### config.mk
export PLATFORM = ihp-sg13g2
export DESIGN_NAME = mlp_eval_sequencer
export DESIGN_NICKNAME = d
export VERILOG_FILES = /design/src/rtl/mlp_eval_sequencer.sv
export SDC_FILE = /design/constraint.sdc
export NUM_CORES = 1
export LEC_CHECK = 0
export ABC_AREA = 0
export BUFFER_PORTS_ARGS = -buffer_cell sg13g2_buf_4
export CELL_PAD_IN_SITES_DETAIL_PLACEMENT = 0
export CELL_PAD_IN_SITES_GLOBAL_PLACEMENT = 1
export CORE_UTILIZATION = 30
export CTS_CLUSTER_SIZE = 5
export DETAILED_ROUTE_END_ITERATION = 10
export GPL_TIMING_DRIVEN = 1
export PLACE_DENSITY_LB_ADDON = 0.1
export SYNTH_ARGS = -nofsm -noshare
export SYNTH_HDL_FRONTEND = slang
export SYNTH_SLANG_ARGS = --single-unit
### constraint.sdc
create_clock -name clk -period 2.9 [get_ports clk]
set_clock_uncertainty 0.1 [all_clocks]
set_input_delay 0.725 -clock clk [delete_from_list [all_inputs] [get_ports clk]]
set_output_delay 0.725 -clock clk [all_outputs]
set_load 0.01 [all_outputs]
### src/rtl/mlp_eval_sequencer.sv
// Evaluation sequencer for the MLP core. It issues classification jobs, waits for
// each result with a timeout, checks it against label memory and counts hits.
module mlp_eval_sequencer #(
    parameter int             IDX_W       = 10,
    parameter int             NUM_SAMPLES = 750,
    parameter int             CLS_W       = 4,
    parameter int             CNT_W       = 16,
    parameter int             TIMEOUT     = 255,
    parameter logic [IDX_W-1:0] LFSR_SEED = IDX_W'(1)
) (
    input  logic             clk,
    input  logic             rst,
    input  logic             go,
    input  logic             abort,
    input  logic             mode,
    input  logic [IDX_W-1:0] base_idx,
    input  logic [CNT_W-1:0] num_tests,
    output logic             mlp_rst,
    output logic             mlp_start,
    output logic [IDX_W-1:0] test_num,
    input  logic [CLS_W-1:0] mlp_out,
    input  logic             mlp_done,
    output logic             label_rd,
    input  logic [CLS_W-1:0] label,
    output logic             busy,
    output logic             finished,
    output logic [CNT_W-1:0] tested_cnt,
    output logic [CNT_W-1:0] correct_cnt,
    output logic [CNT_W-1:0] timeout_cnt
);

    // Maximal-length tap masks for a shift-left Fibonacci LFSR.
    function automatic logic [IDX_W-1:0] lfsr_taps();
        logic [31:0] m;
        case (IDX_W)
            2:       m = 32'h0003;
            3:       m = 32'h0006;
            4:       m = 32'h000C;
            5:       m = 32'h0014;
            6:       m = 32'h0030;
            7:       m = 32'h0060;
            8:       m = 32'h00B8;
            9:       m = 32'h0110;
            10:      m = 32'h0240;
            11:      m = 32'h0500;
            12:      m = 32'h0829;
            13:      m = 32'h100D;
            14:      m = 32'h2015;
            15:      m = 32'h6000;
            16:      m = 32'hD008;
            default: m = 32'h0240;
        endcase
        return m[IDX_W-1:0];
    endfunction

    localparam int               TW       = (TIMEOUT > 1) ? $clog2(TIMEOUT) : 1;
    localparam logic [TW-1:0]    TO_LAST  = TW'(TIMEOUT - 1);
    localparam logic [IDX_W-1:0] TAPS     = lfsr_taps();
    localparam logic [IDX_W-1:0] LAST_IDX = IDX_W'(NUM_SAMPLES - 1);
    localparam logic [IDX_W:0]   NS_EXT   = (IDX_W + 1)'(NUM_SAMPLES);

    typedef enum logic [2:0] {
        S_IDLE,
        S_PICK,
        S_CLR,
        S_ISSUE,
        S_WAIT,
        S_CMP,
        S_FIN
    } state_t;

    state_t state, state_nxt;

    logic [CNT_W-1:0] num_lat;
    logic             mode_lat;
    logic [IDX_W-1:0] ptr;
    logic [IDX_W-1:0] lfsr;
    logic [IDX_W-1:0] lfsr_nxt;
    logic             lfsr_ok;
    logic [TW-1:0]    wait_ctr;
    logic [CLS_W-1:0] captured;
    logic             timed_out;
    logic [CNT_W-1:0] tested_inc;
    logic             wait_expired;

    assign lfsr_nxt     = {lfsr[IDX_W-2:0], ^(lfsr & TAPS)};
    assign lfsr_ok      = {1'b0, lfsr_nxt} < NS_EXT;
    assign tested_inc   = tested_cnt + CNT_W'(1);
    assign wait_expired = (wait_ctr == TO_LAST);

    always_ff @(posedge clk or posedge rst) begin
        if (rst) state <= S_IDLE;
        else     state <= state_nxt;
    end

    always_comb begin
        state_nxt = state;
        if (abort) begin
            state_nxt = S_IDLE;
        end else begin
            case (state)
                S_IDLE, S_FIN: begin
                    if (go) state_nxt = (num_tests == '0) ? S_FIN : S_PICK;
                end
                S_PICK:  if (!mode_lat || lfsr_ok) state_nxt = S_CLR;
                S_CLR:   state_nxt = S_ISSUE;
                S_ISSUE: state_nxt = S_WAIT;
                S_WAIT:  if (mlp_done || wait_expired) state_nxt = S_CMP;
                S_CMP:   state_nxt = (tested_inc == num_lat) ? S_FIN : S_PICK;
                default: state_nxt = S_IDLE;
            endcase
        end
    end

    assign mlp_rst   = (state == S_CLR);
    assign mlp_start = (state == S_ISSUE);
    assign label_rd  = (state == S_CMP);
    assign finished  = (state == S_FIN);
    assign busy      = (state != S_IDLE) && (state != S_FIN);

    // Abort freezes the datapath so counters keep their mid-run values.
    always_ff @(posedge clk or posedge rst) begin
        if (rst) begin
            num_lat     <= '0;
            mode_lat    <= 1'b0;
            ptr         <= '0;
            lfsr        <= LFSR_SEED;
            test_num    <= '0;
            wait_ctr    <= '0;
            captured    <= '0;
            timed_out   <= 1'b0;
            tested_cnt  <= '0;
            correct_cnt <= '0;
            timeout_cnt <= '0;
        end else if (!abort) begin
            case (state)
                S_IDLE, S_FIN: begin
                    if (go) begin
                        num_lat     <= num_tests;
                        mode_lat    <= mode;
                        ptr         <= base_idx;
                        tested_cnt  <= '0;
                        correct_cnt <= '0;
                        timeout_cnt <= '0;
                    end
                end
                S_PICK: begin
                    if (!mode_lat) begin
                        test_num <= ptr;
                        ptr      <= (ptr == LAST_IDX) ? '0 : ptr + IDX_W'(1);
                    end else begin
                        lfsr <= lfsr_nxt;
                        if (lfsr_ok) test_num <= lfsr_nxt;
                    end
                end
                S_ISSUE: begin
                    wait_ctr  <= '0;
                    timed_out <= 1'b0;
                end
                S_WAIT: begin
                    if (mlp_done) begin
                        captured <= mlp_out;
                    end else if (wait_expired) begin
                        timed_out <= 1'b1;
                    end else begin
                        wait_ctr <= wait_ctr + TW'(1);
                    end
                end
                S_CMP: begin
                    tested_cnt <= tested_inc;
                    if (timed_out)              timeout_cnt <= timeout_cnt + CNT_W'(1);
                    else if (captured == label) correct_cnt <= correct_cnt + CNT_W'(1);
                end
                default: ;
            endcase
        end
    end

endmodule
* Yosys cells after proc, flatten, opt, wreduce, memory -nomap -nowiden
Index checks and enable logic that the tools add are counted.
Operators by class: muxes and demuxes 26, magnitude comparators 1, bitwise logic cells 1, equal/unequal tests 23, reductions and logical operators 23, add/subtract/negate cells 5
Operators by type and width (count):
- $pmux W16 S2 | 3
- $mux W16 | 4
- $mux W10 | 5
- $add A16 B1 Y16 const B | 3
- $pmux W10 S2 | 1
- $mux W3 | 6
- $pmux W3 S6 | 1
- $reduce_and A3 Y1 | 6
- $eq A16 B16 Y1 | 1
- $logic_not A16 Y1 | 1
- $mux W8 | 2
- $pmux W8 S2 | 1
- $reduce_and A4 Y1 | 4
- $ne A2 B2 Y1 const B | 6
- $ne A3 B3 Y1 const B | 4
- $add A10 B1 Y10 const B | 1
- $eq A10 B10 Y1 const B | 1
- $lt A10 B10 Y1 const B | 1
- $reduce_xor A10 Y1 | 1
- $eq A3 B3 Y1 const B | 3
- $add A8 B1 Y8 const B | 1
- $eq A8 B8 Y1 const B | 1
- $eq A3 B2 Y1 const B | 2
- $ne A2 B1 Y1 const B | 3
- other kinds (13) | 17
Word-level totals: word-level logic and storage cells 91, bits of input ports 40, register bits after elaboration 111

* Longest topological paths before layout
Gate-level depths: netlist of run 1.
depth after elaboration 6, gate-level depth with buffers 10, depth with buffers taken out 7

* Worst setup path before layout of run 1
Ideal clock, no wire load.
kind input -> register, start in go, end reg correct_cnt[5], stages 9, buffers on the path 2, data arrival time 1690 ps, slack 984 ps, cell sequence nand3b_1 or2_1 buf_1 a21o_1 o21ai_1 buf_2 nand3_1 or3_1 a21oi_1
On the way: longest elaborated chain between the ends 2
Ends and longest elaborated chain:
- from (decl) | RTL line 13 | input logic go,
- $ne A2 B2 Y1 (no source line)
- $reduce_and A5 Y1 (no source line)
- to (signal assigned) | RTL line 172 | else if (captured == label) correct_cnt <= correct_cnt + CNT_W'(1);
- to (decl) | RTL line 28 | output logic [CNT_W-1:0] correct_cnt,
Every way passes these cells. A chain may end at the register's enable or synchronous reset.

* Final worst setup path of run 1
start reg tested_cnt[1], end reg state[2]
On the way: longest elaborated chain between the ends 5
Ends and longest elaborated chain:
- from (decl) | RTL line 27 | output logic [CNT_W-1:0] tested_cnt,
- from (signal assigned) | RTL line 170 | tested_cnt <= tested_inc;
- $add A16 B1 Y16 | RTL line 88 | assign tested_inc = tested_cnt + CNT_W'(1);
- $eq A16 B16 Y1 | RTL line 109 | S_CMP: state_nxt = (tested_inc == num_lat) ? S_FIN : S_PICK;
- $mux W3 | RTL line 109
- $pmux W3 S6 | RTL line 101 | case (state)
- $mux W3 | RTL line 98 | if (abort) begin
- to (signal assigned) | RTL line 93 | else state <= state_nxt;
- to (decl) | RTL line 72 | state_t state, state_nxt;
Every way passes these cells.

==> results of run 1 <==
final cells by class:
type / count / area [sq um]
fillers: 2355 / 23190
flip-flops and latches: 111 / 5438
multi-input cells: 509 / 5196
repair buffers: 152 / 1847
clock buffers: 17 / 749.3
inverters: 24 / 132.5
clock inverters: 1 / 5.443
flip-flops by register name, summed over array words and instances (netlist names):
register     count
correct_cnt     16
state            3
timed_out        1
test_num        10
timeout_cnt     16
captured         4
lfsr            10
wait_ctr         8
num_lat         16
tested_cnt      16
mode_lat         1
ptr             10
where the power goes:
part | internal [mW] | total, mW | switching (mW)
combinational | 0.427 | 0.880 | 0.453
sequential | 2.53 | 2.75 | 0.218
clock | 0.827 | 1.28 | 0.449
total | 3.78 | 4.91 | 1.12
per-stage QoR:
| step | util [%] | std cells | hold slack (ns) | total power, mW | area (sq um) |
|---|---|---|---|---|---|
| global placement | 34.50 | 796 | 0.1796 | 3.650 | 12610 |
| detailed placement | 34.50 | 796 | 0.1802 | 3.656 | 12610 |
| floorplan | - | 696 | 0.1803 | 3.315 | 11290 |
| CTS | 36.57 | 814 | 0.1904 | 4.956 | 13370 |
| finish | 36.57 | 814 | 0.1913 | 4.906 | 13370 |
| global route | 36.57 | 814 | 0.2014 | 5.150 | 13370 |
worst max-delay path, stage by stage, from the launching register on:
cell and delay (ns):
dfrbpq_1 0.18, buf_1 0.16, and3_1 0.22, nand4_1 0.35, o21ai_1 0.17, nand3_1 0.11, nor4_1 0.26, nand4_1 0.27
a221oi_1 0.18
logic make-up after synthesis:
logic type	count (synthesis)	share of synthesized area [%]
XOR/XNOR	45	5.789
buffers and inverters	76	5.757
AO/OA/AOI/OAI	145	12.56
AND/OR/NAND/NOR	286	22.40
flip-flops	111	48.19
multiplexers	33	5.306
routing by layer:
layer	vias up	track usage, %	wire length, um
Metal5	-	0	12
Metal4	4	0.1168	453
Metal3	76	10.67	11310
Metal2	2408	15.76	13250
Metal1	2729	-	-
final timing paths:
check,start,endpoint,cells after the start
max,tested_cnt[1],state[2],8
min,test_num[7],test_num[7],2
max reg2reg,tested_cnt[1],state[2],8
min reg2reg,test_num[7],test_num[7],2
max in group asynchronous,rst,lfsr[1],5
min in group asynchronous,rst,wait_ctr[1],2
placed cells by master, fill, tap and decap left out:
cell / instances
nor2_2: 2
nor3_2: 2
a221oi_1: 6
nand2b_1: 17
nor2b_2: 2
and3_1: 6
a21oi_1: 31
buf_4: 102
a21o_1: 13
buf_16: 16
xor2_1: 26
nand3_1: 29
nor2_1: 60
nand2_1: 63
or2_1: 6
inv_1: 24
o21ai_1: 85
or3_1: 3
buf_1: 48
a22oi_1: 9
nand3b_1: 5
nor3_1: 19
nor2b_1: 8
xnor2_1: 19
buf_2: 2
dfrbpq_1: 111
and2_1: 24
nand4_1: 24
inv_2: 1
buf_8: 1
and4_1: 2
nor4_1: 14
a21oi_2: 1
mux2_1: 33
==> summary.txt, run 1 <==
Routing
  – Drt total wl: 25040 um
  – Starting DRT DRC Count: 243
  – Vias after detailed routing: approximately 5200
  – Avg WL per Cell: 30.76 um
  – Routed Antenna Nets: 0
  – Vias per inst: 6.409
  – DR pass1 iterations: 6
  – Remaining DRCs: 0

Clock tree
  – CTS tree: done
  – Post-cts resize count: 0
  – CTS Sinks: ~110
  – Clock-pin slew on the worst setup and hold paths: 0.03 ns
  – H-tree depth: 4
  – Number of CTS-inserted buffers: 17
  – Worst-Skew Late Latency: 0.30 ns
  – Max clock buf depth: 2
  – Post CTS Setup Buffer Count: 0
  – Clk Tree Root Cell: buf_8
  – Hold_buf cts: 0

Worst setup path
  – Critical Path Fanout Max: 8
  – Critical path endpoint category: register
  – Startpoint types: register
  – Critical path class: register to register
  – R2R setup slack: 0.76 ns
  – Critical path arrival: 2.19 ns
  – Required time of the critical path: between 2 and 3 ns

Timing
  – Post-layout min period: around 2.1 ns
  – Max Slew Vio Count: 0
  – Fin. Hold Viols: 0
  – Slew @ Worst Pin: 0.5156 ns
  – Setup WS post-layout: 0.7639 ns
  – Setup TNS: 0 ns
  – Max-fanout violation count: 1
  – Final worst path period share: between 70% and 80%
  – Final setup vio count: 0
  – Fmax: 0.4681 GHz
  – Slew headroom: 79.44%
  – Unrepaired setup endpoints after global routing: no

Synth
  – Synthesized area per cell: 16.21 sq um
  – Seq/Total Area, Yosys: 48.19%
  – Yosys warnings: 1
  – Largest area contributor in the netlist: dfrbpq_1
  – Top cells by area, synth: dfrbpq_1 (48%), o21ai_1 (6.8%), mux2_1 (5.3%), nand2_1 (4.1%), nor2_1 (3.9%)
  – Syn nets: 736
  – Syn Inst Count: 696
  – Top-count cell post-synth: dfrbpq_1
  – Synth Flop Type: dfrbpq_1
  – Post-synth cell types: 32
  – Synthesized cell area: roughly 11000 sq um
  – Synthesized flop and latch total: approximately 110
  – Synth top cells by count: dfrbpq_1 (111), o21ai_1 (85), nand2_1 (63), nor2_1 (60)
  – Post-synth top area share: 48.19%

Hold path
  – Hold Path Class: register to register

Cells and area
  – Ant. Diodes: 0
  – Synth-to-Final Area Change: 18.48%
  – Share of layout cells above drive strength 1: about 16%
  – Layout Nets: 855

Pwr
  – Lkg Pwr: approximately 1500 nW
  – Worst vdd ir: between 3 and 4 mV
  – P per Cell Area: 367.0 nW/um^2

Floorplan
  – Initial Util: 30.86%
  – Chip height: approximately 230 um
  – Core ar.: 36560 sq um
  – Core Rows: 50
  – Die Wd: 228.9 um
  – Die area: between 50000 and 60000 sq um
  – # Taps: 0
  – I/O pin total: 103

Placed design
  – Post-Place Worst Slack: about 0.48 ns
  – Final GP Congestion: between 0.5 and 0.6
  – Number of port buffers: just over 100
  – DPL Wire Length: 19760 um

Outcome
  – Run status: complete, but fails checks
  – Violated checks: max-fanout violations

Global routing
  – First-pass GRT wire length: 39120 um
  – Pin count of the biggest net entering global routing: 17
  – Gr usage total: 6.516%
  – Number of global-route vias before repair: 5568
  – Gr ovfl total: 0
  – Initial antenna violation count: 0

Flow run
  – Max-cap violation count: 0
Note: power is estimated with default switching activity, not from simulation.
==> run 2, diff against run 1 <==
--- a/config.mk
+++ b/config.mk
@@ -5,7 +5,7 @@
 export SDC_FILE = /design/constraint.sdc
 export NUM_CORES = 1
 export LEC_CHECK = 0
-export ABC_AREA = 0
+export ABC_AREA = 1
 export BUFFER_PORTS_ARGS = -buffer_cell sg13g2_buf_4
 export CELL_PAD_IN_SITES_DETAIL_PLACEMENT = 0
 export CELL_PAD_IN_SITES_GLOBAL_PLACEMENT = 1
==> constraint.sdc (replaced) <==
create_clock -name clk -period 1.8 [get_ports clk]
set_clock_uncertainty 0.1 [all_clocks]
set_input_delay 0.45 -clock clk [delete_from_list [all_inputs] [get_ports clk]]
set_output_delay 0.45 -clock clk [all_outputs]
set_load 0.01 [all_outputs]
==> run 2 against run 1 <==
Against the previous run: the run ends with max-fanout violations, negative setup slack unresolved; clock power rose by 70%; global-route usage increased by 0.24 points; cell count rose by 17%; area after synthesis decreased by 7.1%; sequential power up 59%; non-clock buffer count increased by 113; setup slack got worse by 0.92 ns; clock-buffer cell count increased by 14; sequential cell count unchanged; via count decreased by 0.33%; combinational power increased by 130%; total power increased by 75%; critical endpoint is now state[0]; highest routed layer is now Metal4.
==> summary.txt, run 2 <==
Hold path
  – Hold Path Class: register to register
  – WHS Endpoint: correct_cnt[2]
  – Hold path depth: 2 (unchanged)
  – Worst hold start: correct_cnt[2]

Routing
  – Drt total wl: 24640 um (-1.6%)
  – Routed Antenna Nets: 0 (unchanged)
  – Remaining DRCs: 0 (unchanged)
  – WL Metal4: 104 um (-77%)
  – Vias after detailed routing: 5200 (-0.33%)
  – DR pass1 iterations: 4 (-2)
  – Starting DRT DRC Count: 220 (-9.5%)
  – Vias per inst: 5.479 (-15%)
  – Metal3 WL: 11030 um (-2.5%)
  – DRT Metal2 WL: 13500 um (+1.9%)
  – Avg WL per Cell: 25.96 um (-16%)

Flow run
  – Max-cap violation count: 0 (unchanged)

Placed design
  – Final GP Congestion: 0.4850 (-4.2%)
  – Placed insts: 890 (+12%)
  – Post-Place Worst Slack: -0.2305 ns (-0.7149 ns)
  – DPL Wire Length: 19750 um (about the same)
  – DP Area: 12810 sq um (+1.6%)
  – Number of port buffers: 102 (unchanged)

Synth
  – Syn Inst Count: 671 (-3.6%)
  – Yosys warnings: 1 (unchanged)
  – Synthesized area per cell: 15.62 sq um (-3.6%)
  – Post-synth cell types: 34 (+6.3%)
  – Top-count cell post-synth: nand2_1
  – Seq/Total Area, Yosys: 51.88% (+3.7 points)
  – Syn nets: 711 (-3.4%)
  – Top cells by area, synth: dfrbpq_1 (52%), nand2_1 (8.0%), o21ai_1 (5.9%), inv_1 (4.2%), nor2_1 (4.0%)
  – Largest area contributor in the netlist: dfrbpq_1
  – Post-synth top area share: 51.88% (+3.7 points)
  – Synthesized flop and latch total: 111 (unchanged)
  – Synth Flop Type: dfrbpq_1
  – Synthesized cell area: 10480 sq um (-7.1%)
  – Synth top cells by count: nand2_1 (115), dfrbpq_1 (111), inv_1 (81), o21ai_1 (68), nor2_1 (58)

Clock tree
  – CTS Sinks: 111 (unchanged)
  – H-tree depth: 4 (unchanged)
  – Clk Tree Root Cell: buf_8
  – CTS tree: done
  – Worst-Skew Late Latency: 0.30 ns (about the same)
  – Number of CTS-inserted buffers: 17 (unchanged)
  – Max clock buf depth: 2 (unchanged)
  – Clock-pin slew on the worst setup and hold paths: 0.03 ns (about the same)

Timing
  – Post-layout min period: 1.955 ns (-0.1811 ns)
  – Slew headroom: 88.37% (+8.9 points)
  – Final setup vio count: 3 (+3)
  – Unrepaired setup endpoints after global routing: yes
  – Max Slew Vio Count: 0 (unchanged)
  – Final worst path period share: 108.6% (+35 points)
  – Fmax: 0.5115 GHz (+9.3%)
  – Max-fanout violation count: 1 (unchanged)
  – Setup WS post-layout: -0.1549 ns (-0.9189 ns)
  – Hold slack: 0.2049 ns (+0.01352 ns)
  – Slew @ Worst Pin: 0.2917 ns (-0.2239 ns)
  – Fin. Hold Viols: 0 (unchanged)

Worst setup path
  – FF-to-FF Start: tested_cnt[0]
  – Critical path class: register to register
  – Reg2reg end: state[0]
  – R2R setup slack: -0.15 ns (-0.92 ns)
  – Critical path endpoint category: register
  – Critical path arrival: 2.04 ns (-0.15 ns)
  – Reg2Reg Depth: 19 (+11)
  – Required time of the critical path: 1.89 ns (-1.06 ns)
  – Critical Path Fanout Max: 4 (-4)
  – Startpoint types: register

Pwr
  – Gate power share: 23.7% (+5.8 points)
  – Share of power burned in registers: 51.0% (-5.0 points)
  – Lkg Pwr: 1349 nW (-11%)
  – P_int: 6.510 mW (+72%)
  – Sw Share: 24.02% (+1.2 points)
  – P per Cell Area: 610.1 nW/um^2 (+66%)
  – Clock network fraction of design power: 25.3% (-0.7 points)
  – Worst vdd ir: 5.904 mV (+50%)
  – P_sw: 2.058 mW (+84%)

Global routing
  – Pin count of the biggest net entering global routing: 17 (unchanged)
  – First-pass GRT wire length: 37580 um (-3.9%)
  – Gr usage total: 6.754% (+0.24 points)
  – Gr ovfl total: 0 (unchanged)
  – Initial antenna violation count: 0 (unchanged)
  – Number of global-route vias before repair: 5474 (-1.7%)

Floorplan
  – Die area: 49250 sq um (-6.0%)
  – Chip height: 221.9 um (-3.1%)
  – Core Rows: 49 (-2.0%)
  – Die Wd: 221.9 um (-3.1%)
  – # Taps: 0 (unchanged)
  – Initial Util: 30.39% (-0.48 points)
  – Core ar.: 34500 sq um (-5.6%)
  – I/O pin total: 103 (unchanged)

Cells and area
  – Fin area: 14050 sq um (+5.1%)
  – Commonest non-fill, non-tap cell in the layout: buf_1
  – Layout Nets: 976 (+14%)
  – Fill cell count: 2219 (-5.8%)
  – Final Non-Filler Cells: 949 (+17%)
  – Synth-to-Final Area Change: 34.00%
  – Final core utilization: 40.72% (+4.2 points)
  – Highest-count cells in the layout ignoring fill and taps: buf_1 (144), nand2_1 (108), buf_4 (108)
  – Ant. Diodes: 0 (unchanged)
  – Share of layout cells above drive strength 1: 22.02% (+6.2 points)

Outcome
  – Violated checks: max-fanout violations, negative setup slack
  – Run status: complete, but fails checks
## run 2: through the flow
step / total power [mW] / setup TNS, ns
finish: 8.569 / -0.4028
global route: 9.029 / -1.844
CTS: 8.577 / -0.4977
detailed placement: 6.352 / -1.983
global placement: 6.352 / -2.197
floorplan: 5.535 / -0.04950
## run 2: worst max path at each step
stage,to,cells past startpoint,from,slack [ns]
floorplan,state[1],13,tested_cnt[0],-0.02
global placement,correct_cnt[13],15,go,-0.20
detailed placement,state[2],20,tested_cnt[0],-0.23
CTS,state[2],17,tested_cnt[0],-0.18
global route,state[2],15,tested_cnt[0],-0.39
finish,state[0],19,tested_cnt[0],-0.15
## run 2: area by class of cell
class	instances	area, sq um	area share (%)
repair buffers	265	2785	19.83
multi-input cells	456	4462	31.77
clock inverters	1	5.443	0.03875
clock buffers	31	851.0	6.059
flip-flops and latches	111	5450	38.81
inverters	85	491.7	3.501
## run 2: cells by family after synthesis
group                  after synthesis  synth area share, %
AO/OA/AOI/OAI                      112                10.19
XOR/XNOR                            26                3.601
buffers and inverters              104                6.526
flip-flops                         111                51.88
multiplexers                        23                3.981
AND/OR/NAND/NOR                    295                23.82
## run 2: metal layers
metal	GRT usage, %	part of all wire [%]	up-vias
Metal1	-	-	2859
Metal2	16.63	55	2313
Metal3	10.93	45	28
Metal4	0	0.42	0
Metal5	0	0	-
## run 2: repair_timing
| action | in CTS | in global routing |
|---|---|---|
| resized for setup | 7 | 39 |
| pin swaps | 6 | 29 |
| hold buffers | 0 | 0 |
| setup endpoints to repair | 5 | 50 |
| setup buffers | 4 | 25 |
## run 2: critical path, cell delays in order (launching register included)
cell	delay (ns)
dfrbpq_2	0.20
nand2_2	0.06
nor3_2	0.10
buf_1	0.10
nand3_1	0.12
xnor2_1	0.16
xnor2_1	0.13
nor2_2	0.08
nand2_2	0.06
nor2_2	0.06
nand2_2	0.06
nor2b_2	0.05
nand3_1	0.15
nor2b_2	0.08
buf_1	0.08
nand3_1	0.06
nand2_1	0.04
nand2_1	0.05
nand2_1	0.04
nand2_1	0.04
## run 2: power by group through the flow
stage                     logic, mW  registers, mW  clock network (mW)
after global placement         1.95           4.40                   0
final                          2.03           4.37                2.17
after floorplan                1.19           4.35                   0
after global routing           2.29           4.42                2.31
after detailed placement       1.95           4.40                   0
after CTS                      1.99           4.37                2.22
==> run 3, diff against run 2 <==
==> constraint.sdc (replaced) <==
create_clock -name clk -period 1.9 [get_ports clk]
set_clock_uncertainty 0.1 [all_clocks]
set_input_delay 0.475 -clock clk [delete_from_list [all_inputs] [get_ports clk]]
set_output_delay 0.475 -clock clk [all_outputs]
set_load 0.01 [all_outputs]
==> run 3 against run 2 <==
Against the previous run: the flow still finishes with violations (max-fanout violations, negative setup slack); core utilization down 0.82 points; register-to-register slack hardly changed; sequential share of layout area rose by 0.79 points.
==> summary.txt, run 3 (synthesis gave the netlist of run 2 again) <==
Outcome
  – Run status: complete, but fails checks
  – Violated checks: max-fanout violations, negative setup slack

Routing
  – Remaining DRCs: 0 (unchanged)
  – DRT Metal2 WL: 13570 um (+0.52%)
  – Vias per inst: 5.729 (+4.6%)
  – Avg WL per Cell: 26.40 um (+1.7%)
  – Drt total wl: 24470 um (-0.67%)
  – Highest Signal Layer: Metal4
  – Vias after detailed routing: 5311 (+2.1%)
  – Metal3 WL: 10640 um (-3.5%)
  – DR pass1 iterations: 4 (unchanged)
  – WL Metal4: 258 um (+150%)
  – Starting DRT DRC Count: 213 (-3.2%)
  – Routed Antenna Nets: 0 (unchanged)

Timing
  – Max-fanout violation count: 1 (unchanged)
  – Max Slew Vio Count: 0 (unchanged)
  – Unrepaired setup endpoints after global routing: yes
  – Post-layout min period: 2.041 ns (+0.08639 ns)
  – Setup WS post-layout: -0.1413 ns (+0.01361 ns)
  – Slew headroom: 88.91% (+0.54 points)
  – Final worst path period share: 107.4% (-1.2 points)
  – Final setup vio count: 5 (+2)
  – Setup TNS: -0.3715 ns (+0.03132 ns)
  – Fin. Hold Viols: 0 (unchanged)
  – Slew @ Worst Pin: 0.2782 ns (-0.01353 ns)
  – Fmax: 0.4899 GHz (-4.2%)

Cells and area
  – Final Non-Filler Cells: 927 (-2.3%)
  – Commonest non-fill, non-tap cell in the layout: buf_1
  – Share of layout cells above drive strength 1: 20.28% (-1.7 points)
  – Layout Nets: 968 (-0.82%)
  – Highest-count cells in the layout ignoring fill and taps: buf_1 (128), nand2_1 (112), dfrbpq_1 (104)
  – Ant. Diodes: 0 (unchanged)
  – Fin area: 13760 sq um (-2.0%)
  – Synth-to-Final Area Change: 31.31%

Floorplan
  – Die area: 49250 sq um (unchanged)
  – Core Rows: 49 (unchanged)
  – Core ar.: 34500 sq um (unchanged)
  – # Taps: 0 (unchanged)
  – Initial Util: 30.39% (unchanged)
  – Die Wd: 221.9 um (unchanged)
  – I/O pin total: 103 (unchanged)
  – Chip height: 221.9 um (unchanged)

Global routing
  – Pin count of the biggest net entering global routing: 17 (unchanged)
  – Gr usage total: 6.730% (-0.024 points)
  – Initial antenna violation count: 0 (unchanged)
  – Number of global-route vias before repair: 5561 (+1.6%)
  – Gr ovfl total: 0 (unchanged)
  – First-pass GRT wire length: 37500 um (-0.19%)

Pwr
  – Total power draw: 7.944 mW (-7.3%)
  – Sw Share: 24.09% (+0.074 points)
  – Share of power burned in registers: 52.2% (+1.2 points)
  – Worst vdd ir: 6.486 mV (+9.8%)
  – Clock network fraction of design power: 24.5% (-0.8 points)
  – P_int: 6.029 mW (-7.4%)
  – P_sw: 1.914 mW (-7.0%)
  – P per Cell Area: 577.2 nW/um^2 (-5.4%)
  – Lkg Pwr: 1376 nW (+2.0%)
  – Gate power share: 23.2% (-0.5 points)

Placed design
  – Final GP Congestion: 0.5033 (+3.8%)
  – DPL Wire Length: 19290 um (-2.3%)
  – Number of port buffers: 102 (unchanged)
  – DP Area: 12620 sq um (-1.5%)
  – Placed insts: 864 (-2.9%)

Worst setup path
  – Critical path arrival: 2.11 ns (+0.07 ns)
  – Startpoint types: register
  – Critical path's most frequent cell: buf_1
  – Crit path from: tested_cnt[2]
  – Buf/Inv on CP: 15 (+13)
  – Reg2Reg Depth: 20 (+1)
  – Reg2reg end: tested_cnt[8]
  – Worst-path cell chain: nand3_1 > nor3_2 > nand4_1 > buf_2 > buf_2 > xnor2_1 > buf_1 > buf_1 > buf_1 > buf_1 > buf_1 > buf_1 > buf_1 > buf_1 > buf_1 > buf_1 > buf_1 > buf_1 > buf_1 > o21ai_1
  – Crit-path slowest cell: dfrbpq_2
  – Critical path endpoint category: register
  – CP top delay family: buffers and inverters
  – Critical Path Fanout Max: 4 (unchanged)
  – R2R setup slack: -0.14 ns (about the same)
  – FF-to-FF Start: tested_cnt[2]
  – Critical path class: register to register
  – Required time of the critical path: 1.97 ns (+0.08 ns)
  – Delay of the slowest cell on the worst path: 0.20 ns (about the same)

Clock tree
  – Clock-pin slew on the worst setup and hold paths: 0.03 ns (about the same)
  – Number of CTS-inserted buffers: 17 (unchanged)
  – CTS Sinks: 111 (unchanged)
  – H-tree depth: 4 (unchanged)
  – Worst-Skew Late Latency: 0.32 ns (+0.02 ns)
  – Max clock buf depth: 2 (unchanged)
  – Hold_buf cts: 0 (unchanged)
  – Clk Tree Root Cell: buf_8
  – CTS tree: done

Flow run
  – Max-cap violation count: 0 (unchanged)

Hold path
  – Worst hold start: ptr[3]
  – Hold path depth: 2 (unchanged)
  – Hold Path Class: register to register
  – WHS Endpoint: ptr[3]
run 3: cell types whose count changed in the layout (fill, tap and decap cells not counted), sizes merged:
cell  delta
buf     -22
run 3: what timing repair did:
action | CTS | global route
pin swaps | 4 | 18
endpoints found under the setup margin | 3 | 35
resized for setup | 8 | 16
setup buffers | 17 | 33
run 3: per-layer routing:
layer,vias to the layer above,track usage [%]
Metal5,-,0
Metal4,0,0
Metal3,63,10.57
Metal2,2422,16.97
Metal1,2826,-
run 3: stage by stage:
step	hold WS [ns]	utilization [%]	setup WS, ns
2_1_floorplan	0.1780	-	0.07216
6_report	0.2029	39.90	-0.1413
5_1_grt	0.1700	39.90	-0.3047
4_1_cts	0.2048	39.19	-0.02502
3_3_place_gp	0.1948	36.57	-0.01161
3_5_place_dp	0.1953	36.57	-0.05496
run 3: worst max-delay path by stage:
stage,to,cells past startpoint,slack [ns]
6_report,tested_cnt[8],20,-0.14
5_1_grt,tested_cnt[8],20,-0.30
4_1_cts,state[2],15,-0.03
3_5_place_dp,state[2],13,-0.05
3_3_place_gp,state[1],21,-0.01
2_1_floorplan,state[1],13,0.07
run 3: area by class of cell:
cell class / count / area (sq um)
multi-input combinational: 456 / 4396
fill: 2182 / 20730
inverter: 85 / 488.1
sequential: 111 / 5450
clock inverter: 1 / 5.443
clock buffer: 17 / 749.3
timing repair buffer: 257 / 2674
run 3: tightest hold or removal path, cell delays in order (launching register included):
cell and delay (ns):
dfrbpq_1 0.18, nor2_1 0.06, a21oi_1 0.03
run 3: power by group through the flow:
| stage | Clock (mW) | Combinational [mW] | Sequential, mW |
|---|---|---|---|
| final | 1.95 | 1.85 | 4.15 |
| after global routing | 2.09 | 2.06 | 4.19 |
| after CTS | 1.99 | 1.82 | 4.15 |
| after detailed placement | 0 | 1.80 | 4.18 |
| after global placement | 0 | 1.79 | 4.17 |
| after floorplan | 0 | 1.13 | 4.12 |
